This run uses the IHP SG13G2 PDK with a modified .lib file. The gates' delay, capacitance and power values were changed, so the results differ from those of the original IHP SG13G2. The other PDK files (.lef, .gds, wire RC) are unchanged.

File: src/rtl/seven_seg_pkg.sv
// Shared definitions for the two-digit seven-segment driver and capture blocks.
// Glyph encodings are bit0=a .. bit6=g, active-high.
package seven_seg_pkg;

    localparam int DEFAULT_FREQ = 17500;

    localparam logic [6:0] SEG_0 = 7'h3F;
    localparam logic [6:0] SEG_1 = 7'h06;
    localparam logic [6:0] SEG_2 = 7'h5B;
    localparam logic [6:0] SEG_3 = 7'h4F;
    localparam logic [6:0] SEG_4 = 7'h66;
    localparam logic [6:0] SEG_5 = 7'h6D;
    localparam logic [6:0] SEG_6 = 7'h7D;
    localparam logic [6:0] SEG_7 = 7'h07;
    localparam logic [6:0] SEG_8 = 7'h7F;
    localparam logic [6:0] SEG_9 = 7'h6F;
    localparam logic [6:0] SEG_A = 7'h77;
    localparam logic [6:0] SEG_B = 7'h7C;
    localparam logic [6:0] SEG_C = 7'h39;
    localparam logic [6:0] SEG_D = 7'h5E;
    localparam logic [6:0] SEG_E = 7'h79;
    localparam logic [6:0] SEG_F = 7'h71;

    typedef enum logic [1:0] {
        HUNT   = 2'd0,
        GOT_HI = 2'd1,
        GOT_LO = 2'd2
    } capture_state_e;

endpackage

File: src/rtl/seven_seg_decode.sv
// Combinational glyph-to-nibble decoder; anything outside the 16 hex glyphs
// (including blank) is flagged illegal and decodes to 0.
module seven_seg_decode
    import seven_seg_pkg::*;
(
    input  logic [6:0] segment,
    output logic [3:0] nibble,
    output logic       legal
);

    // NOTE: every output gets a default first so no path through the case infers a latch.
    always_comb begin
        nibble = 4'h0;
        legal  = 1'b1;
        case (segment)
            SEG_0:   nibble = 4'h0;
            SEG_1:   nibble = 4'h1;
            SEG_2:   nibble = 4'h2;
            SEG_3:   nibble = 4'h3;
            SEG_4:   nibble = 4'h4;
            SEG_5:   nibble = 4'h5;
            SEG_6:   nibble = 4'h6;
            SEG_7:   nibble = 4'h7;
            SEG_8:   nibble = 4'h8;
            SEG_9:   nibble = 4'h9;
            SEG_A:   nibble = 4'hA;
            SEG_B:   nibble = 4'hB;
            SEG_C:   nibble = 4'hC;
            SEG_D:   nibble = 4'hD;
            SEG_E:   nibble = 4'hE;
            SEG_F:   nibble = 4'hF;
            default: legal  = 1'b0;
        endcase
    end

endmodule

File: src/rtl/seven_seg_capture.sv
// Receive side of the multiplexed two-digit seven-segment link: samples the
// segment bus on each strobe, checks strobe spacing and rebuilds the digit pair.
module seven_seg_capture
    import seven_seg_pkg::*;
#(
    parameter int FREQ  = DEFAULT_FREQ,
    parameter int TOL   = 4,
    parameter int CBITS = 16
) (
    input  logic        clk,
    input  logic        rst,
    input  logic [6:0]  segment,
    input  logic        sig,
    output logic [13:0] raw,
    output logic [7:0]  value,
    output logic        pair_valid,
    output logic        locked,
    output logic        err_pattern,
    output logic        err_sync
);

    // gap_q counts idle cycles since the last strobe; elapsed is the strobe-to-strobe
    // distance, so a strobe exactly one refresh period later sees elapsed == FREQ+1.
    localparam logic [CBITS-1:0] GAP_SAT = CBITS'(FREQ + TOL + 2);
    localparam logic [CBITS:0]   WIN_LO  = (CBITS + 1)'(FREQ + 1 - TOL);
    localparam logic [CBITS:0]   WIN_HI  = (CBITS + 1)'(FREQ + 1 + TOL);
    localparam logic [CBITS:0]   TIMEOUT = (CBITS + 1)'(FREQ + TOL + 2);

    capture_state_e   state_q, state_d;
    logic [CBITS-1:0] gap_q, gap_d;
    logic [6:0]       hi_buf_q, hi_buf_d;
    logic             hi_ok_q, hi_ok_d;
    logic [13:0]      raw_q, raw_d;
    logic [7:0]       value_q, value_d;
    logic             pair_valid_q, pair_valid_d;
    logic             locked_q, locked_d;
    logic             err_pattern_q, err_pattern_d;
    logic             err_sync_q, err_sync_d;

    logic [CBITS:0]   elapsed;
    logic             early, late;
    logic [3:0]       lo_nib, hi_nib;
    logic             lo_legal, hi_legal;

    seven_seg_decode u_dec_lo (
        .segment (segment),
        .nibble  (lo_nib),
        .legal   (lo_legal)
    );

    seven_seg_decode u_dec_hi (
        .segment (hi_buf_q),
        .nibble  (hi_nib),
        .legal   (hi_legal)
    );

    assign elapsed = {1'b0, gap_q} + (CBITS + 1)'(1);
    assign early   = (elapsed < WIN_LO);
    assign late    = (elapsed > WIN_HI);

    always_comb begin
        state_d       = state_q;
        hi_buf_d      = hi_buf_q;
        hi_ok_d       = hi_ok_q;
        raw_d         = raw_q;
        value_d       = value_q;
        pair_valid_d  = 1'b0;
        err_pattern_d = 1'b0;
        err_sync_d    = 1'b0;

        if (sig) begin
            gap_d = '0;
        end else if (gap_q == GAP_SAT) begin
            gap_d = gap_q;
        end else begin
            gap_d = gap_q + CBITS'(1);
        end

        if (sig) begin
            if (state_q != HUNT && early) begin
                // Too-early strobe is dropped and the link is considered lost.
                err_sync_d = 1'b1;
                state_d    = HUNT;
            end else if (state_q == GOT_HI && !late) begin
                raw_d         = {hi_buf_q, segment};
                err_pattern_d = ~lo_legal;
                state_d       = GOT_LO;
                if (hi_ok_q && hi_legal && lo_legal) begin
                    value_d      = {hi_nib, lo_nib};
                    pair_valid_d = 1'b1;
                end
            end else begin
                // HUNT, in-window strobe after a lo digit, or a late strobe:
                // all of them start a new pair with this digit as hi.
                err_sync_d    = (state_q != HUNT) && late;
                hi_buf_d      = segment;
                hi_ok_d       = lo_legal;
                err_pattern_d = ~lo_legal;
                state_d       = GOT_HI;
            end
        end else if (state_q != HUNT && elapsed == TIMEOUT) begin
            err_sync_d = 1'b1;
            state_d    = HUNT;
        end

        locked_d = (state_d != HUNT);
    end

    // NOTE: sequential state uses non-blocking assignments so all registers update together.
    always_ff @(posedge clk) begin
        if (rst) begin
            state_q       <= HUNT;
            gap_q         <= '0;
            hi_buf_q      <= '0;
            hi_ok_q       <= 1'b0;
            raw_q         <= '0;
            value_q       <= '0;
            pair_valid_q  <= 1'b0;
            locked_q      <= 1'b0;
            err_pattern_q <= 1'b0;
            err_sync_q    <= 1'b0;
        end else begin
            state_q       <= state_d;
            gap_q         <= gap_d;
            hi_buf_q      <= hi_buf_d;
            hi_ok_q       <= hi_ok_d;
            raw_q         <= raw_d;
            value_q       <= value_d;
            pair_valid_q  <= pair_valid_d;
            locked_q      <= locked_d;
            err_pattern_q <= err_pattern_d;
            err_sync_q    <= err_sync_d;
        end
    end

    assign raw         = raw_q;
    assign value       = value_q;
    assign pair_valid  = pair_valid_q;
    assign locked      = locked_q;
    assign err_pattern = err_pattern_q;
    assign err_sync    = err_sync_q;

endmodule

File: config.mk
export PLATFORM = ihp-sg13g2
export DESIGN_NAME = seven_seg_capture
export DESIGN_NICKNAME = d
export VERILOG_FILES = /design/src/rtl/seven_seg_pkg.sv /design/src/rtl/seven_seg_decode.sv /design/src/rtl/seven_seg_capture.sv
export SDC_FILE = /design/constraint.sdc
export NUM_CORES = 1
export LEC_CHECK = 0
export BUFFER_PORTS_ARGS = -buffer_cell sg13g2_buf_2
export CORE_UTILIZATION = 30
export DETAILED_ROUTE_END_ITERATION = 6
export LIB_FILES = /design/modified/sg13g2_stdcell_typ_1p20V_25C.lib
export SYNTH_ARGS = -nofsm -noshare
export SYNTH_HDL_FRONTEND = slang
export SYNTH_SLANG_ARGS = --single-unit
File: constraint.sdc
create_clock -name clk -period 1.2 [get_ports clk]
set_input_delay 0.06 -clock clk [delete_from_list [all_inputs] [get_ports clk]]
set_output_delay 0.06 -clock clk [all_outputs]
set_load 0.01 [all_outputs]
File: ihp-sg13g2_excerpts/config.mk
# Some lines of ihp-sg13g2/config.mk
# The design's config.mk overrides what is set with ?=.
export DONT_USE_CELLS += \
sg13g2_lgcp_1 \
sg13g2_sighold \
sg13g2_slgcp_1 \
sg13g2_dfrbp_2
export MIN_ROUTING_LAYER    ?= Metal2
export MAX_ROUTING_LAYER    ?= Metal5
File: ihp-sg13g2_excerpts/tech.lef
# Some lines of ihp-sg13g2/lef/sg13g2_tech.lef
LAYER Metal1
  TYPE ROUTING ;
  DIRECTION HORIZONTAL ;
  PITCH 0.42 ;
  WIDTH 0.16 ;
END Metal1
LAYER Metal2
  TYPE ROUTING ;
  DIRECTION VERTICAL ;
  PITCH 0.48 ;
  WIDTH 0.20 ;
END Metal2
LAYER Metal3
  TYPE ROUTING ;
  DIRECTION HORIZONTAL ;
  PITCH 0.42 ;
  WIDTH 0.20 ;
END Metal3
LAYER Metal4
  TYPE ROUTING ;
  DIRECTION VERTICAL ;
  PITCH 0.48 ;
  WIDTH 0.20 ;
END Metal4
LAYER Metal5
  TYPE ROUTING ;
  DIRECTION HORIZONTAL ;
  PITCH 0.42 ;
  WIDTH 0.20 ;
END Metal5
# Some lines of ihp-sg13g2/lef/sg13g2_stdcell.lef
SITE CoreSite
  CLASS CORE ;
  SIZE 0.48 BY 3.78 ;
END CoreSite
File: ihp-sg13g2_excerpts/setRC.tcl
# Some lines of ihp-sg13g2/setRC.tcl
# Resistance in kohm and capacitance in pF, per um of wire. Final timing uses extracted values instead.
set_layer_rc -layer Metal2 -resistance 2.53519E-03 -capacitance 1.69121E-04
set_layer_rc -layer Metal3 -resistance 1.54329E-03 -capacitance 1.82832E-04
set_layer_rc -layer Metal4 -resistance 6.31424E-04 -capacitance 1.66454E-04
set_layer_rc -layer Metal5 -resistance 6.84051E-04 -capacitance 8.57431E-05
set_wire_rc -signal -resistance 2.07259E-03 -capacitance 1.73072E-04
set_wire_rc -clock -resistance 2.48603E-03 -capacitance 1.44812E-04
File: ihp-sg13g2_excerpts/modified/cells.lib
/* Modified .lib (not the original IHP SG13G2 values) */
/* An excerpt, not the whole library; the values are the modified ones that the flow read. It holds,
   for a selection of cell families, the type with the most instances after synthesis of the first
   run. Some cells of the worst setup path after layout of the first run are included. Delay tables
   are given for some arcs of that path, cut to the rows and columns near its slews and loads. Where
   several tables fit an arc's edges, the slowest sets its delay; tables that set no delay on this
   path are left out. The other tables are samples, cut to their first index points. Other cells,
   attributes and tables are omitted. */
/* /design/modified/sg13g2_stdcell_typ_1p20V_25C.lib (modified) */
library (sg13g2_stdcell_typ_1p20V_25C) {
  delay_model : table_lookup;
  capacitive_load_unit (1,pf);
  leakage_power_unit : "1pW";
  time_unit : "1ns";
  voltage_unit : "1V";
  input_threshold_pct_fall : 50;
  input_threshold_pct_rise : 50;
  nom_voltage : 1.2;
  output_threshold_pct_fall : 50;
  output_threshold_pct_rise : 50;
  slew_lower_threshold_pct_fall : 20;
  slew_lower_threshold_pct_rise : 20;
  slew_upper_threshold_pct_fall : 80;
  slew_upper_threshold_pct_rise : 80;
  power_lut_template (POWER_7x7ds1) {
    variable_1 : input_transition_time;
    variable_2 : total_output_net_capacitance;
  }
  lu_table_template (TIMING_DELAY_7x7ds1) {
    variable_1 : input_net_transition;
    variable_2 : total_output_net_capacitance;
  }
  power_lut_template (passive_POWER_7x1ds1) {
    variable_1 : input_transition_time;
  }
  cell (sg13g2_a21oi_1) {
    area : 9.072;
    cell_leakage_power : 92.7264;
    pin (Y) {
      direction : "output";
      function : "!((A1*A2)+B1)";
    }
    pin (A1) {
      direction : "input";
      capacitance : 0.00304406;
      rise_capacitance : 0.00301578;
      fall_capacitance : 0.00307234;
    }
    pin (A2) {
      direction : "input";
      capacitance : 0.00307998;
      rise_capacitance : 0.00312678;
      fall_capacitance : 0.00303319;
    }
    pin (B1) {
      direction : "input";
      capacitance : 0.00290707;
      rise_capacitance : 0.00297829;
      fall_capacitance : 0.00283587;
    }
  }
  cell (sg13g2_a221oi_1) {
    area : 14.5152;
    pin (Y) {
      direction : "output";
      function : "!((A1*A2)+(B1*B2)+C1)";
      timing () {
        related_pin : "C1";
        timing_sense : negative_unate;
        timing_type : combinational;
        when : "(!A1 * !A2 * B1 * !B2)";
        cell_rise (TIMING_DELAY_7x7ds1) {
          index_1 ("0.0186, 0.0966, 0.174");
          index_2 ("0.001, 0.0234");
          values ( \
            "0.0644855, 0.241558", \
            "0.0945874, 0.275791", \
            "0.11585, 0.309782" \
          );
        }
      }
    }
    pin (A1) {
      direction : "input";
      capacitance : 0.00299622;
      rise_capacitance : 0.00297066;
      fall_capacitance : 0.00302177;
    }
    pin (A2) {
      direction : "input";
      capacitance : 0.00303249;
      rise_capacitance : 0.00308127;
      fall_capacitance : 0.00298373;
    }
    pin (B1) {
      direction : "input";
      capacitance : 0.00295378;
      rise_capacitance : 0.00294537;
      fall_capacitance : 0.00296218;
    }
    pin (B2) {
      direction : "input";
      capacitance : 0.0030508;
      rise_capacitance : 0.0031161;
      fall_capacitance : 0.0029855;
    }
    pin (C1) {
      direction : "input";
      capacitance : 0.00288446;
      rise_capacitance : 0.0029627;
      fall_capacitance : 0.00280621;
    }
  }
  cell (sg13g2_and4_1) {
    area : 14.5152;
    cell_leakage_power : 69.8781;
    pin (X) {
      direction : "output";
      function : "(A*B*C*D)";
      timing () {
        related_pin : "A";
        timing_sense : positive_unate;
        timing_type : combinational;
        cell_rise (TIMING_DELAY_7x7ds1) {
          index_1 ("0.0186, 0.0966, 0.174");
          index_2 ("0.001, 0.0234, 0.039");
          values ( \
            "0.112645, 0.194683, 0.239796", \
            "0.142421, 0.225139, 0.270171", \
            "0.166741, 0.250366, 0.295698" \
          );
        }
      }
    }
    pin (A) {
      direction : "input";
      capacitance : 0.00161144;
      rise_capacitance : 0.00160235;
      fall_capacitance : 0.00162054;
    }
    pin (B) {
      direction : "input";
      capacitance : 0.00169714;
      rise_capacitance : 0.00172058;
      fall_capacitance : 0.00167369;
    }
    pin (C) {
      direction : "input";
      capacitance : 0.00169401;
      rise_capacitance : 0.00172378;
      fall_capacitance : 0.00166424;
    }
    pin (D) {
      direction : "input";
      capacitance : 0.00169942;
      rise_capacitance : 0.00173561;
      fall_capacitance : 0.00166323;
    }
  }
  cell (sg13g2_buf_1) {
    area : 7.2576;
    cell_leakage_power : 86.0473;
    pin (X) {
      direction : "output";
      function : "A";
    }
    pin (A) {
      direction : "input";
      capacitance : 0.00226339;
      rise_capacitance : 0.00229273;
      fall_capacitance : 0.00223405;
    }
  }
  cell (sg13g2_buf_4) {
    area : 14.5152;
    pin (X) {
      direction : "output";
      function : "A";
      timing () {
        related_pin : "A";
        timing_sense : positive_unate;
        timing_type : combinational;
        cell_rise (TIMING_DELAY_7x7ds1) {
          index_1 ("0.0966, 0.174");
          index_2 ("0.001, 0.0936, 0.156");
          values ( \
            "0.104683, 0.176099, 0.216827", \
            "0.132124, 0.205841, 0.246411" \
          );
        }
      }
    }
    pin (A) {
      direction : "input";
      capacitance : 0.00370215;
      rise_capacitance : 0.0038592;
      fall_capacitance : 0.00354511;
    }
  }
  cell (sg13g2_dfrbpq_1) {
    area : 48.9888;
    cell_leakage_power : 245.048;
    pin (Q) {
      direction : "output";
      function : "IQ";
    }
    pin (CLK) {
      direction : "input";
      capacitance : 0.00218805;
      rise_capacitance : 0.00234579;
      fall_capacitance : 0.00200402;
      internal_power () {
        rise_power (passive_POWER_7x1ds1) {
          index_1 ("0.0186, 0.0966");
          values ( \
            "0.0146922, 0.0141785" \
          );
        }
      }
    }
    pin (D) {
      direction : "input";
      capacitance : 0.0011215;
      rise_capacitance : 0.00111353;
      fall_capacitance : 0.00112948;
    }
    pin (RESET_B) {
      direction : "input";
      capacitance : 0.00401846;
      rise_capacitance : 0.00402631;
      fall_capacitance : 0.00401192;
    }
    ff (IQ,IQN) {
      clear : "RESET_B'";
      clocked_on : "CLK";
      next_state : "D";
    }
  }
  cell (sg13g2_dfrbpq_2) {
    area : 50.8032;
    pin (Q) {
      direction : "output";
      function : "IQ";
      timing () {
        related_pin : "CLK";
        timing_sense : non_unate;
        timing_type : rising_edge;
        cell_fall (TIMING_DELAY_7x7ds1) {
          index_1 ("0.0186, 0.0966");
          index_2 ("0.001, 0.0468");
          values ( \
            "0.131769, 0.181044", \
            "0.161455, 0.210672" \
          );
        }
      }
    }
    pin (CLK) {
      direction : "input";
      capacitance : 0.00219546;
      rise_capacitance : 0.00235347;
      fall_capacitance : 0.00201111;
    }
    pin (D) {
      direction : "input";
      capacitance : 0.00112439;
      rise_capacitance : 0.00111653;
      fall_capacitance : 0.00113226;
    }
    pin (RESET_B) {
      direction : "input";
      capacitance : 0.00405327;
      rise_capacitance : 0.00406145;
      fall_capacitance : 0.00404645;
    }
    ff (IQ,IQN) {
      clear : "RESET_B'";
      clocked_on : "CLK";
      next_state : "D";
    }
  }
  cell (sg13g2_inv_1) {
    area : 5.4432;
    cell_leakage_power : 51.6626;
    pin (Y) {
      direction : "output";
      function : "!(A)";
      timing () {
        related_pin : "A";
        timing_sense : negative_unate;
        timing_type : combinational;
        cell_rise (TIMING_DELAY_7x7ds1) {
          index_1 ("0.0186, 0.0966");
          index_2 ("0.001, 0.0234, 0.039");
          values ( \
            "0.0207703, 0.0857459, 0.129418", \
            "0.0402317, 0.128653, 0.174065" \
          );
        }
      }
    }
    pin (A) {
      direction : "input";
      capacitance : 0.00212191;
      rise_capacitance : 0.00216021;
      fall_capacitance : 0.00208363;
    }
  }
  cell (sg13g2_mux2_1) {
    area : 18.144;
    cell_leakage_power : 123.169;
    pin (X) {
      direction : "output";
      function : "(!S*A0)+(S*A1)";
      timing () {
        related_pin : "S";
        timing_sense : negative_unate;
        timing_type : combinational;
        when : "(A0 * !A1)";
        cell_fall (TIMING_DELAY_7x7ds1) {
          index_1 ("0.0186, 0.0966");
          index_2 ("0.001, 0.0234, 0.039");
          values ( \
            "0.119202, 0.176028, 0.207097", \
            "0.147913, 0.204677, 0.235852" \
          );
        }
      }
    }
    pin (A0) {
      direction : "input";
      capacitance : 0.00205761;
      rise_capacitance : 0.00208903;
      fall_capacitance : 0.00202618;
    }
    pin (A1) {
      direction : "input";
      capacitance : 0.00213461;
      rise_capacitance : 0.00216591;
      fall_capacitance : 0.00210332;
    }
    pin (S) {
      direction : "input";
      capacitance : 0.00373723;
      rise_capacitance : 0.00377148;
      fall_capacitance : 0.00370298;
    }
  }
  cell (sg13g2_nand2_1) {
    area : 7.2576;
    cell_leakage_power : 30.0609;
    pin (Y) {
      direction : "output";
      function : "!(A*B)";
      internal_power () {
        related_pin : "B";
        rise_power (POWER_7x7ds1) {
          index_1 ("0.0186, 0.0966, 0.174");
          index_2 ("0.001, 0.0234, 0.039");
          values ( \
            "0.00274295, 0.00295042, 0.00291571", \
            "0.00252844, 0.002759, 0.00276631", \
            "0.00269203, 0.00267228, 0.00272446" \
          );
        }
      }
    }
    pin (A) {
      direction : "input";
      capacitance : 0.00242418;
      rise_capacitance : 0.00245922;
      fall_capacitance : 0.00238914;
    }
    pin (B) {
      direction : "input";
      capacitance : 0.00250162;
      rise_capacitance : 0.00260067;
      fall_capacitance : 0.00240257;
    }
  }
  cell (sg13g2_nand3_1) {
    area : 9.072;
    pin (Y) {
      direction : "output";
      function : "!(A*B*C)";
      timing () {
        related_pin : "B";
        timing_sense : negative_unate;
        timing_type : combinational;
        cell_fall (TIMING_DELAY_7x7ds1) {
          index_1 ("0.0186, 0.0966, 0.174");
          index_2 ("0.001, 0.0234");
          values ( \
            "0.0501159, 0.177324", \
            "0.0745428, 0.209681", \
            "0.0906507, 0.239334" \
          );
        }
      }
    }
    pin (A) {
      direction : "input";
      capacitance : 0.00241901;
      rise_capacitance : 0.00244922;
      fall_capacitance : 0.00238879;
    }
    pin (B) {
      direction : "input";
      capacitance : 0.00252797;
      rise_capacitance : 0.00261652;
      fall_capacitance : 0.00243942;
    }
    pin (C) {
      direction : "input";
      capacitance : 0.0025025;
      rise_capacitance : 0.00260421;
      fall_capacitance : 0.0024008;
    }
  }
  cell (sg13g2_nor2_1) {
    area : 7.2576;
    cell_leakage_power : 48.0956;
    pin (Y) {
      direction : "output";
      function : "!(A+B)";
      internal_power () {
        related_pin : "B";
        rise_power (POWER_7x7ds1) {
          index_1 ("0.0186, 0.0966");
          index_2 ("0.001, 0.0234");
          values ( \
            "0.00255497, 0.00303285", \
            "0.00245955, 0.00274313" \
          );
        }
      }
    }
    pin (A) {
      direction : "input";
      capacitance : 0.00301027;
      rise_capacitance : 0.00298206;
      fall_capacitance : 0.00303849;
    }
    pin (B) {
      direction : "input";
      capacitance : 0.00288987;
      rise_capacitance : 0.00296284;
      fall_capacitance : 0.00281689;
    }
  }
  cell (sg13g2_nor4_2) {
    area : 21.7728;
    pin (Y) {
      direction : "output";
      function : "!(A+B+C+D)";
      timing () {
        related_pin : "B";
        timing_sense : negative_unate;
        timing_type : combinational;
        cell_rise (TIMING_DELAY_7x7ds1) {
          index_1 ("0.0966, 0.174");
          index_2 ("0.001, 0.0468, 0.078");
          values ( \
            "0.134407, 0.416066, 0.604647", \
            "0.15125, 0.437725, 0.626704" \
          );
        }
      }
    }
    pin (A) {
      direction : "input";
      capacitance : 0.00570129;
      rise_capacitance : 0.00563543;
      fall_capacitance : 0.00576715;
    }
    pin (B) {
      direction : "input";
      capacitance : 0.00565999;
      rise_capacitance : 0.00564281;
      fall_capacitance : 0.00567715;
    }
    pin (C) {
      direction : "input";
      capacitance : 0.00561534;
      rise_capacitance : 0.00564315;
      fall_capacitance : 0.00558753;
    }
    pin (D) {
      direction : "input";
      capacitance : 0.00547863;
      rise_capacitance : 0.00566149;
      fall_capacitance : 0.00529577;
    }
  }
  cell (sg13g2_o21ai_1) {
    area : 9.072;
    cell_leakage_power : 96.2464;
    pin (Y) {
      direction : "output";
      function : "!((A1+A2)*B1)";
      timing () {
        related_pin : "A1";
        timing_sense : negative_unate;
        timing_type : combinational;
        cell_rise (TIMING_DELAY_7x7ds1) {
          index_1 ("0.0186, 0.0966, 0.174");
          index_2 ("0.001, 0.0234, 0.039");
          values ( \
            "0.0621626, 0.207973, 0.307815", \
            "0.0886739, 0.23811, 0.338215", \
            "0.105912, 0.263901, 0.364373" \
          );
        }
      }
    }
    pin (A1) {
      direction : "input";
      capacitance : 0.00236009;
      rise_capacitance : 0.00242493;
      fall_capacitance : 0.00229524;
    }
    pin (A2) {
      direction : "input";
      capacitance : 0.00233842;
      rise_capacitance : 0.00246928;
      fall_capacitance : 0.00220756;
    }
    pin (B1) {
      direction : "input";
      capacitance : 0.00224674;
      rise_capacitance : 0.00230973;
      fall_capacitance : 0.00218375;
    }
  }
  cell (sg13g2_or2_1) {
    area : 9.072;
    cell_leakage_power : 88.4691;
    pin (X) {
      direction : "output";
      function : "(A+B)";
      timing () {
        related_pin : "A";
        timing_sense : positive_unate;
        timing_type : combinational;
        cell_rise (TIMING_DELAY_7x7ds1) {
          index_1 ("0.0186, 0.0966, 0.174");
          index_2 ("0.001, 0.0234");
          values ( \
            "0.0704584, 0.152926", \
            "0.116913, 0.200035", \
            "0.146871, 0.23108" \
          );
        }
      }
    }
    pin (A) {
      direction : "input";
      capacitance : 0.00234531;
      rise_capacitance : 0.00233634;
      fall_capacitance : 0.00235428;
    }
    pin (B) {
      direction : "input";
      capacitance : 0.00218226;
      rise_capacitance : 0.00223151;
      fall_capacitance : 0.00213301;
    }
  }
  cell (sg13g2_tiehi) {
    area : 7.2576;
    cell_leakage_power : 36.001;
    pin (L_HI) {
      direction : "output";
      function : "1";
    }
  }
  cell (sg13g2_xnor2_1) {
    area : 14.5152;
    cell_leakage_power : 120.756;
    pin (Y) {
      direction : "output";
      function : "!(A^B)";
      timing () {
        related_pin : "A";
        timing_sense : non_unate;
        timing_type : combinational;
        cell_rise (TIMING_DELAY_7x7ds1) {
          index_1 ("0.0186, 0.0966");
          index_2 ("0.001, 0.0234");
          values ( \
            "0.0451488, 0.154724", \
            "0.0680084, 0.181424" \
          );
        }
      }
    }
    pin (A) {
      direction : "input";
      capacitance : 0.00393525;
      rise_capacitance : 0.00395849;
      fall_capacitance : 0.00391202;
    }
    pin (B) {
      direction : "input";
      capacitance : 0.00356182;
      rise_capacitance : 0.00357673;
      fall_capacitance : 0.00354691;
    }
  }
}
The following results are with the modified .lib, not the original.
---- Word level (Yosys, flattened, before mapping) ----
Cells that the tools add are included.
word-level totals
  register bits after elaboration ......... 52
  input port bits ......................... 10
  output and inout port bits .............. 26
  word-level logic and storage cells ...... 83
cells by class
  add/sub/neg operators ................... 2
  magnitude comparators ................... 2
  equality and inequality tests ........... 35
  mux-type cells .......................... 13
  bitwise logic cells ..................... 4
  reductions and logical operators ........ 17
operators by type and width
  operator                                                                           count
  7-bit == test, second input constant                                               24
  4-bit one-hot mux with 15 select lines                                             2
  16-bit OR reduction                                                                2
  7-bit by 3-bit == test with 1-bit output, second input constant                    4
  7-bit by 6-bit == test with 1-bit output, second input constant                    4
  16-bit by 1-bit adder with 17-bit output, second input constant                    1
  17-bit by 15-bit == test with 1-bit output, second input constant                  1
  17-bit by 15-bit greater-than comparator with 1-bit output, second input constant  1
  17-bit by 15-bit less-than comparator with 1-bit output, second input constant     1
  16-bit by 1-bit adder with 16-bit output, second input constant                    1
  16-bit by 15-bit == test with 1-bit output, second input constant                  1
  2-bit two-way mux                                                                  4
  1-bit two-way mux                                                                  7
  1-bit logical AND                                                                  6
  3-bit AND reduction                                                                2
  1-bit inverter                                                                     4
  4-bit AND reduction                                                                1
  2-bit nonzero test                                                                 2
  4-bit OR reduction                                                                 1
  3-bit OR reduction                                                                 1
  2-bit by 1-bit == test with 1-bit output, second input constant                    1
  2-bit OR reduction                                                                 1
  1-bit zero test                                                                    1

---- Logic depth before layout (Yosys ltp) ----
Gate-level depths: netlist of the first run.
  word-level depth ........................ 8
  depth in mapped cells ................... 8

---- Hierarchy ----
Synthesis of the first run repeated with hierarchy kept, for this count alone.
second synthesis, totals
  cells, all modules ...................... 402
  area total of the unflattened synthesis .. 5909.4 um^2
by module, submodules not included
  module             instances  cells an instance  area an instance (um^2)
  seven_seg_capture  1          282                4733.7
  seven_seg_decode   2          60                 587.8

---- Worst setup path before layout of the first run ----
No wires, ideal clock.
  path kind ............................... reg-to-reg
  start ................................... reg gap_q[4]
  end ..................................... reg locked_q (netlist: locked)
  arrival time ............................ 1.176 ns
  required time ........................... 1.106 ns
  slack ................................... -0.070 ns
  stages on the path, launching flop included .. 7
  cells stage by stage .................... dfrbpq_1 > nand4_1 > nor4_1 > mux2_1 > nor3_1 > nor2_1 > a21o_1
on the way
  word-level cells in the longest chain between the ends .. 8
RTL lines
  element                                                     line                      RTL
  from (decl)                                                 seven_seg_capture.sv:30   logic [CBITS-1:0] gap_q, gap_d;
  from (signal assigned)                                      seven_seg_capture.sv:124  gap_q <= gap_d;
  16-bit by 1-bit adder with 17-bit output *                  seven_seg_capture.sv:57   assign elapsed = {1'b0, gap_q} + (CBITS + 1)'(1);
  17-bit by 15-bit greater-than comparator with 1-bit output  seven_seg_capture.sv:59   assign late = (elapsed > WIN_HI);
  1-bit zero test                                             seven_seg_capture.sv:84   end else if (state_q == GOT_HI && !late) begin
  1-bit logical AND                                           seven_seg_capture.sv:84
  2-bit two-way mux                                           seven_seg_capture.sv:84
  2-bit two-way mux                                           seven_seg_capture.sv:80   if (state_q != HUNT && early) begin
  2-bit two-way mux *                                         seven_seg_capture.sv:79   if (sig) begin
  2-bit nonzero test *                                        seven_seg_capture.sv:106  locked_d = (state_d != HUNT);
  to (signal assigned)                                        seven_seg_capture.sv:130  locked_q <= locked_d;
  to (decl)                                                   seven_seg_capture.sv:36   logic locked_q, locked_d;
Every way passes the cells marked *; elsewhere a longest branch is shown, timed or not.
A chain may end at the register's enable or synchronous reset.

---- Final worst setup path of the first run ----
  start ................................... reg gap_q[11]
  end ..................................... reg value_q[5] (netlist: value[5])
on the way
  word-level cells in the longest chain between the ends .. 5
RTL lines
  element                                                                                                                                line                                              RTL
  16-bit by 1-bit adder with 17-bit output *                                                                                             seven_seg_capture.sv:57
  17-bit by 15-bit greater-than comparator with 1-bit output or 17-bit by 15-bit less-than comparator with 1-bit output (tied branches)  seven_seg_capture.sv:59, seven_seg_capture.sv:58
  1-bit zero test or 1-bit logical AND (tied branches)                                                                                   seven_seg_capture.sv:84, seven_seg_capture.sv:80
  1-bit logical AND or 1-bit inverter (tied branches)                                                                                    -
  4-bit AND reduction (no line) *                                                                                                        -
  to (signal assigned)                                                                                                                   seven_seg_capture.sv:128                          value_q <= value_d;
  to (decl)                                                                                                                              seven_seg_capture.sv:34                           logic [7:0] value_q, value_d;
Marks and branches as above.

---- Cells and area after synthesis of the first run, for the excerpt's cell types ----
instances and area
  library cell                   count  total area (um^2)
  nand2_1                        55     399.2
  dfrbpq_1                       52     2547.4
  nor2_1                         42     304.8
  a21oi_1                        31     281.2
  nand3_1                        18     163.3
  buf_1                          16     116.1
  inv_1                          12     65.3
  mux2_1                         11     199.6
  xnor2_1                        10     145.2
  o21ai_1                        9      81.6
  and4_1                         6      87.1
  or2_1                          6      54.4
  nor4_2                         3      65.3
  a221oi_1                       2      29.0
  tiehi                          1      7.3
  types not in the excerpt (17)  126    1367.8
  total                          400    5914.6

---- Worst setup path after layout of the first run, arc by arc ----
Extracted parasitics: loads include the wires, and delays are computed at the effective capacitance, not at the whole load.
launch
  path kind ............................... reg-to-reg
  clock arrival at the launching flip-flop .. 0.1621 ns
arc by arc
  library cell  pins      edge in and out  wire delay to the input (ns)  input slew (ns)  fanout  load (pF)  cell delay (ns)  arrival at the output (ns)
  dfrbpq_2      CLK to Q  rise to fall     0.0000                        0.0300           2       0.0116     0.1475           0.3096
  nor4_2        A to Y    fall to rise     0.0002                        0.0247           3       0.0101     0.1712           0.4808
  nand3_1       B to Y    rise to fall     0.0001                        0.1452           2       0.0107     0.1470           0.6279
  nor4_2        B to Y    fall to rise     0.0001                        0.1123           2       0.0105     0.1965           0.8246
  nand3_1       A to Y    rise to fall     0.0001                        0.1578           1       0.0046     0.1017           0.9263
  a221oi_1      C1 to Y   fall to rise     0.0000                        0.0778           1       0.0072     0.1374           1.0638
  buf_4         A to X    rise to rise     0.0001                        0.1652           8       0.0546     0.1710           1.2348
  mux2_1        S to X    rise to fall     0.0007                        0.0678           1       0.0036     0.1438           1.3793
end of the path
  arrival time ............................ 1.3794 ns
  required time ........................... 1.2664 ns
  slack ................................... -0.1129 ns

The following results are with the modified .lib, not the original.
==> metrics, run 1 <==
final worst path period share=109.4%; cell leakage power=roughly 450 nW; startpoint type of the worst setup path=flip-flop; row count=36; Final Hold Vio Count=0; total wirelength of the detailed-routed design=about 13 mm; net load switching power=0.0006101 W; master of the slowest instance on the critical path=sg13g2_nor4_2; Antenna Violating Nets Remaining=0; number of global-route vias before repair=3,340; gpl congestion=~0.45; Synth Warn #=1; Final Worst Setup Slack=-0.1129 ns; combinational power share=roughly 7.6%; relative slew slack=90.26%; TritonCTS clock tree=done; core area=19,010 um^2; number of buffers added by the clock tree synthesis step=9; class of the tightest hold or removal check=in -> reg; Residual DRC=0; kind of end point of the critical path=flip-flop; Final Max Tran Viols=0; final critical delay including setup and external delays=~1.3 ns; Setup Crit Path Kind=reg -> reg; Clock power frac=approximately a quarter; # hold bufs at CTS=0; floorplan die area=about 31,000 um^2; PnR Total Power=~0.0048 W; endpoint arrival time on the critical path=1.38 ns; fraction of layout cells with a size suffix above 1=24.33%; sequential share of power=roughly two thirds; synthesized area divided by synthesized cell count=roughly 15 um^2; Internal Pwr Total=approximately 0.0041 W; total of max-cap violations=0; CTS Root Cell=sg13g2_buf_8; power density normalized to cell area=approximately 600 nW/um^2; Clock Path Buffers=2; die height=~180 um; Clk pin slew, worst setup/hold paths=roughly 0.030 ns; Setup Viol. Count Final=22; Post-Place Setup Slack=-0.1466 ns; residual overflow from global routing=0; RSZ-0062 raised after global routing=yes; initial DRC count=roughly 180; final core area utilization=42.27%; largest clock skew in the final design=0.004975 ns; Max VDD drop=8.708 mV; critical path cell sequence=nor4_2, nand3_1, nor4_2, nand3_1, a221oi_1, buf_4, mux2_1; result of the run=finished, violations left; global-route wire length before repair=between 20 and 25 mm; number of max-fanout violations in the final report=0; Top-Level Pins=36; Synth Register Bits=52; initial antenna violation count=0; post-synthesis to final-layout area growth=35.83%; actual slew at the worst max-slew pin=around 0.24 ns; htree depth=3; number of buffer and inverter stages on the critical path=1; Inserted Diodes=0; ratio of routed vias to standard cells=roughly 5.6; Mapped Cells=400; clock latency on the worst-skew pair=roughly 0.16 ns; maximum number of pins on one net before global-route repair=9; net count of the finished layout=605; failing checks=negative setup slack; peak fanout along the critical path=8; required time of the worst setup path=1.27 ns; Top Family by Delay on Critical Path=simple AND/OR/NAND/NOR gates; delay contributed by the slowest stage of the critical path=around 0.2 ns; Die X-Extent=~180 um; number of buffers added on ports=35; net switching share of the total power=about 13%; total number of clock tree sinks=between 50 and 60; Cell Area, Synth=slightly below 6000 um^2; via count of the routed design=3,354; Initial Util=a little under a third; Highest Clock Rate=between 700 and 800 MHz; routed len/inst=roughly 21 um; number of distinct library cells after synthesis=32; Detailed Place HPWL=roughly 10 mm; GRT Total Usage=5.711%; number of tapcells=0; sequential area share after synthesis=a little over two fifths; number of optimization iterations in the first detailed-route pass=4
per-layer routing:
metal | track usage (%) | vias to the layer above | wire length, um
Metal2 | 15.63 | 1494 | 7302
Metal3 | 8.094 | 84 | 5122
Metal1 | - | 1776 | -
Metal4 | 0 | 0 | 411
Metal5 | 0 | - | 0
worst paths after layout:
path             start       end  slack [ns]  cells past startpoint
max          gap_q[11]  value[5]       -0.11                      7
min                rst   raw[12]        0.09                      2
max reg2reg  gap_q[11]  value[5]       -0.11                      7
min reg2reg     raw[2]    raw[2]        0.25                      2
synth_stat cells:
cell type	number	area share, %
sg13g2_a21o_1	6	1.3
sg13g2_a21oi_1	31	4.8
sg13g2_a21oi_2	7	1.7
sg13g2_a221oi_1	2	0.49
sg13g2_a22oi_1	8	1.5
sg13g2_and2_1	6	0.92
sg13g2_and3_1	6	1.3
sg13g2_and4_1	6	1.5
sg13g2_buf_1	16	2.0
sg13g2_buf_2	9	1.4
sg13g2_buf_8	1	0.40
sg13g2_dfrbpq_1	52	43
sg13g2_inv_1	12	1.1
sg13g2_mux2_1	11	3.4
sg13g2_nand2_1	55	6.7
sg13g2_nand2b_1	11	1.7
sg13g2_nand3_1	18	2.8
sg13g2_nand3b_1	4	0.86
sg13g2_nand4_1	14	2.6
sg13g2_nor2_1	42	5.2
sg13g2_nor2b_1	19	2.9
sg13g2_nor3_1	18	2.8
sg13g2_nor3_2	1	0.28
sg13g2_nor4_1	6	1.1
sg13g2_nor4_2	3	1.1
sg13g2_o21ai_1	9	1.4
sg13g2_or2_1	6	0.92
sg13g2_or4_1	1	0.25
sg13g2_or4_2	1	0.28
sg13g2_tiehi	1	0.12
sg13g2_xnor2_1	10	2.5
sg13g2_xor2_1	8	2.0
sequential cells by signal, summed over array words and instances (netlist names):
name	flops
gap_q	16
raw	14
value	8
hi_buf_q	7
state_q	2
err_pattern	1
err_sync	1
hi_ok_q	1
locked	1
pair_valid	1
worst reg2reg max path: stages, from the launching register on:
cell	delay (ns)
sg13g2_dfrbpq_2	0.15
sg13g2_nor4_2	0.17
sg13g2_nand3_1	0.15
sg13g2_nor4_2	0.20
sg13g2_nand3_1	0.10
sg13g2_a221oi_1	0.14
sg13g2_buf_4	0.17
sg13g2_mux2_1	0.14
per-stage QoR:
step           instance area [um^2]  setup TNS [ns]  hold slack [ns]  instances
3_3_place_gp                   7230          -1.242           0.2342        566
6_report                       8034          -1.571          0.08829        600
4_1_cts                        7651         -0.9346          0.06367        594
2_1_floorplan                  6301         -0.2917           0.1703        451
5_1_grt                        8034          -5.264          0.07714        600
3_5_place_dp                   7230          -2.425           0.2398        566
layout make-up:
type / instances / area, um^2
clock buffer: 13 / 241.3
clock inverter: 3 / 16.33
fill: 1218 / 10970
inverter: 12 / 65.32
multi-input combinational: 309 / 3326
sequential: 52 / 2560
tie: 52 / 377.4
timing repair buffer: 159 / 1448
power groups by stage:
stage | combinational [W] | sequential, W | clock (W)
after floorplan | 0.000212 | 0.00322 | 0
after global placement | 0.000320 | 0.00322 | 0
after detailed placement | 0.000327 | 0.00322 | 0
after CTS | 0.000338 | 0.00319 | 0.00123
after global routing | 0.000397 | 0.00319 | 0.00129
final | 0.000360 | 0.00319 | 0.00120
cell families (layout without fill, tap and decap cells):
logic type	after synthesis	in the layout	synth area share, %
and+or+nand+nor	217	217	33.07
AOI/OAI and AO/OA	63	63	11.10
DFF	52	52	43.07
buffers and inverters	38	187	4.847
xor gates and xnor gates	18	18	4.417
muxes	11	11	3.374
other	1	52	0.1227
what timing repair did:
| item | in CTS | in global routing |
|---|---|---|
| setup buffers | 13 | 8 |
| pin swaps | 18 | 31 |
| gates resized for setup | 17 | 65 |
| setup endpoints to repair | 35 | 46 |
cell usage in the layout (no fill, tap or decap), types with 7 or more instances in the layout:
master / netlist / layout
sg13g2_nor3_1: 18 / 14
sg13g2_mux2_1: 11 / 11
sg13g2_xnor2_1: 10 / 10
sg13g2_nor2_1: 42 / 36
sg13g2_o21ai_1: 9 / 9
sg13g2_nand2_1: 55 / 28
sg13g2_nor2b_1: 19 / 18
sg13g2_dfrbpq_2: 0 / 7
sg13g2_buf_1: 16 / 100
sg13g2_nand3_1: 18 / 18
sg13g2_a21oi_1: 31 / 17
sg13g2_buf_8: 1 / 16
sg13g2_nand2_2: 0 / 27
sg13g2_a21oi_2: 7 / 21
sg13g2_a22oi_1: 8 / 8
sg13g2_nand4_1: 14 / 14
sg13g2_xor2_1: 8 / 8
sg13g2_nand2b_1: 11 / 11
sg13g2_tiehi: 1 / 52
sg13g2_buf_2: 9 / 53
sg13g2_dfrbpq_1: 52 / 45
sg13g2_inv_1: 12 / 15
(Power assumes the default switching activity.)
==> run 2: changes to the inputs <==
==> constraint.sdc (replaced) <==
create_clock -name clk -period 1.2 [get_ports clk]
set_input_delay 0 -clock clk [delete_from_list [all_inputs] [get_ports clk]]
set_output_delay 0 -clock clk [all_outputs]
set_load 0.01 [all_outputs]
The following results are with the modified .lib, not the original.
==> metrics, run 2 (synthesized netlist as in run 1, its figures left out) <==
startpoint of the lowest-slack register-to-register path=gap_q[11]; net count of the finished layout=599 (-0.99%); initial antenna violation count=0 (unchanged); Max VDD drop=7.585 mV (-13%); Inserted Diodes=0 (unchanged); Final Worst Setup Slack=-0.07811 ns (+0.03479 ns); global-route wire length before repair=20.45 mm (+0.14%); row count=36 (unchanged); Largest Register=gap_q; post-synthesis to final-layout area growth=33.47%; total of max-cap violations=0 (unchanged); die height=175.4 um (unchanged); Highest Clock Rate=782.4 MHz (+2.7%); gpl congestion=0.4647 (+2.4%); GRT Total Usage=5.723% (+0.013 points); Residual DRC=0 (unchanged); final non-filler cell area=7894 um^2 (-1.7%); peak-usage layer in the global routing report=Metal2; Metal3 Routed Length=4.897 mm (-4.4%); number of global-route vias before repair=3,305 (-1.0%); Top-Level Pins=36 (unchanged); TritonCTS clock tree=done; worst reg2reg path endpoint=hi_buf_q[5]; Reg2Reg Setup Slack=-0.08 ns (+0.03 ns); number of buffers added on ports=35 (unchanged); total number of clock tree sinks=52 (unchanged); Setup Viol. Count Final=18 (-18%); RSZ-0062 raised after global routing=yes; power density normalized to cell area=600.8 nW/um^2 (+1.6%); Setup Crit Path Kind=reg -> reg; class of the tightest hold or removal check=in -> reg; largest clock skew in the final design=0.003868 ns (-0.001107 ns); Detailed Place HPWL=10.03 mm (+1.5%); Clock Path Buffers=2 (unchanged); leading cell types in the layout, fill and taps excluded=92 x sg13g2_buf_1, 54 x sg13g2_buf_2, 52 x sg13g2_tiehi, 43 x sg13g2_dfrbpq_1, 40 x sg13g2_nand2_1; Final Hold Vio Count=0 (unchanged); Metal4 Usage GRT=0.2058% (+0.21 points); startpoint type of the worst setup path=flip-flop; Antenna Violating Nets Remaining=0 (unchanged); routed length on Metal4=679 um (+65%); launch point of the worst hold path=sig; Die X-Extent=175.4 um (unchanged); Metal2 WL=7.088 mm (-2.9%); relative slew slack=90.10% (-0.16 points); via count of the routed design=3,309 (-1.3%); clock latency on the worst-skew pair=0.16 ns (about the same); kind of end point of the critical path=flip-flop; worst-case reg-to-reg path depth=8 (+1); htree depth=3 (unchanged); Worst Hold Depth=3 (+1); endpoint arrival time on the critical path=1.34 ns (-0.04 ns); final sum of negative setup slack=-0.7547 ns (+0.8164 ns); hold path endpoint=err_sync; core area=19,010 um^2 (unchanged); CTS Root Cell=sg13g2_buf_8; cell leakage power=449.1 nW (+0.50%); fraction of layout cells with a size suffix above 1=22.22% (-2.1 points); Final Max Tran Viols=0 (unchanged); residual overflow from global routing=0 (unchanged); number of max-fanout violations in the final report=0 (unchanged); peak fanout along the critical path=6 (-2); number of buffers added by the clock tree synthesis step=9 (unchanged); number of fill cells in the layout=1,224 (+0.49%); Clk pin slew, worst setup/hold paths=0.03 ns (about the same); leading cell type in the layout, fill and taps excluded=sg13g2_buf_1; floorplan die area=30,770 um^2 (unchanged); number of flip-flops under the largest register name=16 (unchanged); failing checks=negative setup slack; Metal2 GRT Util=15.52% (-0.10 points); global routing usage on Metal3=8.060% (-0.034 points); routed len/inst=21.32 um (-0.34%); actual slew at the worst max-slew pin=0.2483 ns (+0.004098 ns); cell area after placement=7212 um^2 (-0.25%); number of optimization iterations in the first detailed-route pass=4 (unchanged); initial DRC count=229 (+29%); maximum number of pins on one net before global-route repair=9 (unchanged); result of the run=finished, violations left; number of tapcells=0 (unchanged); worst hold margin=0.04794 ns (-0.04035 ns); required time of the worst setup path=1.26 ns (about the same); total wirelength of the detailed-routed design=12.67 mm (-1.3%); final worst path period share=106.5% (-2.9 points); Initial Util=31.12% (unchanged); ratio of routed vias to standard cells=5.571 (-0.35%); final critical delay including setup and external delays=1.278 ns (-0.03479 ns)
==> run 2: cell types whose count changed in the layout (fill, tap and decap cells not counted), sizes merged <==
cell         before  now
dlygate4sd3       0    1
buf             172  165
==> run 2: cell type report <==
cell class	count	area [um^2]	share of cell area, %
Sequential cell	52	2564	32.48
Clock buffer	13	241.3	3.057
Tie cell	52	377.4	4.781
Timing Repair Buffer	153	1366	17.31
Inverter	12	65.32	0.8274
Clock inverter	3	16.33	0.2068
Multi-Input combinational cell	309	3264	41.35
==> run 2: where the power goes <==
group / switching (W) / internal [W] / total [W]
Combinational: 0.000178 / 0.000181 / 0.000360
Clock: 0.000406 / 0.000783 / 0.00119
Sequential: 0.0000155 / 0.00318 / 0.00319
==> run 2: per-layer routing <==
layer	up-vias	share of wire (%)
Metal4	0	5.4
Metal5	-	0
Metal1	1755	-
Metal3	116	39
Metal2	1438	56
==> run 2: worst max path at each step <==
stage	cells past startpoint	start	endpoint	slack [ns]
final	8	gap_q[11]	hi_buf_q[5]	-0.08
after global routing	8	gap_q[11]	hi_buf_q[3]	-0.21
after CTS	8	gap_q[13]	hi_buf_q[0]	-0.08
after detailed placement	7	gap_q[1]	locked	-0.11
after global placement	7	gap_q[1]	locked	-0.13
after floorplan	7	gap_q[11]	hi_buf_q[4]	-0.05
==> run 2: timing repair <==
action,in CTS,in global routing
hold endpoints to repair,1,0
setup buffers,7,8
endpoints found under the setup margin,35,40
gates resized for setup,21,38
hold buffers,1,0
pin swaps,13,22
==> run 2: critical path, cell delays in order (launching register included) <==
cell	delay, ns
sg13g2_dfrbpq_2	0.15
sg13g2_nor4_2	0.17
sg13g2_and3_1	0.17
sg13g2_nand3_1	0.11
sg13g2_a221oi_1	0.21
sg13g2_buf_2	0.14
sg13g2_buf_1	0.08
sg13g2_nand2b_1	0.08
sg13g2_a21oi_2	0.06
==> run 2: metrics by stage <==
stage / setup slack [ns] / total power [W] / cells / utilization, %
after global placement: -0.1266 / 0.003539 / 562 / 37.94
after CTS: -0.07575 / 0.004760 / 586 / 40.18
after floorplan: -0.04503 / 0.003428 / 451 / -
final: -0.07811 / 0.004743 / 594 / 41.53
after detailed placement: -0.1108 / 0.003545 / 562 / 37.94
after global routing: -0.2068 / 0.004894 / 594 / 41.53
==> run 3: changes to the inputs <==
ABC_AREA = 1   (was default)
The following results are with the modified .lib, not the original.
==> metrics, run 3 <==
initial antenna violation count=0 (unchanged); final non-filler cell area=8138 um^2 (+3.1%); number of optimization iterations in the first detailed-route pass=4 (unchanged); Final Max Tran Viols=0 (unchanged); routed len/inst=18.18 um (-15%); net count of the finished layout=691 (+15%); number of buffers added by the clock tree synthesis step=9 (unchanged); cell leakage power=398.8 nW (-11%); result of the run=finished, violations left; Antenna Violating Nets Remaining=0 (unchanged); Residual DRC=0 (unchanged); Final Worst Setup Slack=-0.6149 ns (-0.5368 ns); largest clock skew in the final design=0.01009 ns (+0.006227 ns); startpoint of the lowest-slack register-to-register path=gap_q[0]; Mapped Cells=397 (-0.75%); Inserted Diodes=0 (unchanged); residual overflow from global routing=0 (unchanged); synthesized-area fraction occupied by ao, oa, aoi and oai cells=6.198% (-4.9 points); via count of the routed design=3,307 (-0.060%); failing checks=negative setup slack; core area=17,780 um^2 (-6.5%); htree depth=3 (unchanged); leading cell type in the layout, fill and taps excluded=sg13g2_buf_1; hold path endpoint=raw[2]; Clock Path Buffers=2 (unchanged); dominant cell by count in the synthesized netlist=sg13g2_nor2_1; share of synthesized area spent on multiplexers=0% (-3.4 points); Highest Clock Rate=551.0 MHz (-30%); Setup Viol. Count Final=38 (+20); Max VDD drop=4.691 mV (-38%); Final Hold Vio Count=0 (unchanged); fraction of layout cells with a size suffix above 1=19.83% (-2.4 points); gpl congestion=0.5044 (+8.5%); total number of clock tree sinks=52 (unchanged); actual slew at the worst max-slew pin=0.2691 ns (+0.02085 ns); area fraction of the dominant cell type after synthesis=46.54% (+3.5 points); ratio of routed vias to standard cells=4.821 (-13%); cell area after placement=7250 um^2 (+0.53%); synth top area cells=sg13g2_dfrbpq_1 47%, sg13g2_nor2_1 11%, sg13g2_inv_1 5.5%, sg13g2_o21ai_1 5.3%, sg13g2_nand2_1 4.4%; power density normalized to cell area=557.2 nW/um^2 (-7.3%); launch point of the worst hold path=segment[2]; count of non-filler cells in the finished layout=686 (+15%); basic-gate share of the synthesized area counting and, or, nand and nor cells=35.73% (+2.7 points); synthesized area divided by synthesized cell count=13.79 um^2 (-6.8%); Synth Warn #=1 (unchanged); XOR/XNOR Fraction of Synth Area=3.447% (-0.97 points); most used standard cells in the synthesized netlist=84 x sg13g2_nor2_1, 55 x sg13g2_inv_1, 52 x sg13g2_dfrbpq_1; required time of the worst setup path=1.33 ns (+0.07 ns); total wirelength of the detailed-routed design=12.47 mm (-1.5%); number of flip-flops under the largest register name=16 (unchanged); die height=170.1 um (-3.0%); final worst path period share=151.2% (+45 points); clock latency on the worst-skew pair=0.22 ns (+0.06 ns); GRT Total Usage=6.086% (+0.36 points); RSZ-0062 raised after global routing=yes; Detailed Place HPWL=9.423 mm (-6.1%); Worst Hold Depth=4 (+1); startpoint type of the worst setup path=flip-flop; post-synthesis to final-layout area growth=48.66%; number of tapcells=0 (unchanged); total of max-cap violations=0 (unchanged); Clk pin slew, worst setup/hold paths=0.05 ns (+0.02 ns); dominant cell type by area after synthesis=sg13g2_dfrbpq_1; leading cell types in the layout, fill and taps excluded=177 x sg13g2_buf_1, 61 x sg13g2_nor2_1, 52 x sg13g2_tiehi, 50 x sg13g2_inv_1, 48 x sg13g2_dfrbpq_1; Cell Area, Synth=5474 um^2 (-7.5%); Synth Register Bits=52 (unchanged); Top-Level Pins=36 (unchanged); final core area utilization=45.77% (+4.2 points); sequential area share after synthesis=46.54% (+3.5 points); number of distinct library cells after synthesis=28 (-13%); global-route wire length before repair=20.46 mm (about the same); Setup Crit Path Kind=reg -> reg; number of max-fanout violations in the final report=0 (unchanged); top flip-flop cell by instance count after synthesis=sg13g2_dfrbpq_1; Reg2Reg Setup Slack=-0.61 ns (-0.54 ns); Initial Util=30.79% (-0.33 points); TritonCTS clock tree=done; initial DRC count=229 (unchanged); relative slew slack=89.27% (-0.83 points); class of the tightest hold or removal check=in -> reg; number of global-route vias before repair=3,431 (+3.8%); maximum number of pins on one net before global-route repair=9 (unchanged); number of buffers added on ports=35 (unchanged); final critical delay including setup and external delays=1.815 ns (+0.5368 ns); row count=35 (-2.8%); worst-case reg-to-reg path depth=20 (+12); dominant combinational cell family by area after synthesis=simple AND/OR/NAND/NOR gates; floorplan die area=28,930 um^2 (-6.0%); final sum of negative setup slack=-21.11 ns (-20.35 ns); kind of end point of the critical path=flip-flop; Largest Register=gap_q; peak fanout along the critical path=4 (-2); Die X-Extent=170.1 um (-3.0%); CTS Root Cell=sg13g2_buf_4; Cells after DPL=626 (+11%); endpoint arrival time on the critical path=1.94 ns (+0.60 ns); worst reg2reg path endpoint=value[1]
## run 3: worst max-delay path by stage
stage	to	cells past startpoint	slack, ns	from
after floorplan	value[2]	18	-0.36	gap_q[0]
after global placement	hi_buf_q[6]	16	-0.51	gap_q[3]
after detailed placement	hi_buf_q[6]	16	-0.60	gap_q[3]
after CTS	hi_buf_q[6]	16	-0.56	gap_q[1]
after global routing	hi_buf_q[6]	16	-0.82	gap_q[0]
final	value[1]	20	-0.61	gap_q[0]
## run 3: layer usage
layer	global-route usage, %	routed length (um)
Metal5	0	0
Metal4	0.5361	591
Metal3	8.699	4791
Metal2	15.99	7090
## run 3: where the power goes
part | total (W) | switching [W] | internal, W
combinational | 0.000493 | 0.000233 | 0.000260
sequential | 0.00325 | 0.0000233 | 0.00323
clock | 0.000787 | 0.000364 | 0.000422
total | 0.00453 | 0.000620 | 0.00391
## run 3: timing repair
item                                    4_1_cts  5_1_grt
endpoints found under the setup margin       36       39
resized for setup                            25       39
hold buffers                                  1        0
pin swaps                                    18       42
setup buffers                                54       12
hold endpoints to repair                      3        0
## run 3: layout make-up
cell class,count,area (um^2)
Clock buffer,13,159.7
Clock inverter,3,16.33
Fill cell,1098,9644
Inverter,58,373.8
Multi-Input combinational cell,278,2624
Sequential cell,52,2555
Tie cell,52,377.4
Timing Repair Buffer,230,2032
## run 3: critical path: stages (launching register included)
cell	delay, ns
sg13g2_dfrbpq_2	0.16
sg13g2_nand2_2	0.06
sg13g2_nor2_2	0.07
sg13g2_nand4_1	0.13
sg13g2_nor2b_2	0.10
sg13g2_nand3_1	0.11
sg13g2_buf_1	0.09
sg13g2_xnor2_1	0.10
sg13g2_nor2b_1	0.12
sg13g2_nand3_1	0.08
sg13g2_nand2_2	0.05
sg13g2_nand2_2	0.05
sg13g2_inv_2	0.03
sg13g2_nand3_1	0.07
sg13g2_buf_1	0.08
sg13g2_nor2_2	0.09
sg13g2_buf_8	0.10
sg13g2_buf_8	0.06
sg13g2_nand3_1	0.09
sg13g2_nand2_2	0.05
sg13g2_nor2_2	0.03
## run 3: logic make-up after synthesis
logic type,Yosys count
compound gates,37
xor+xnor,13
buf+inv,66
flops,52
other cells,1
simple gates,228
## run 3: per-stage QoR
stage	total power [W]	hold slack, ns	setup WS [ns]
CTS	0.004508	0.02387	-0.5644
floorplan	0.003509	0.04837	-0.3552
finish	0.004534	0.03429	-0.6149
detailed placement	0.003693	0.1818	-0.5996
global route	0.004674	0.01754	-0.8226
global placement	0.003684	0.1756	-0.5097
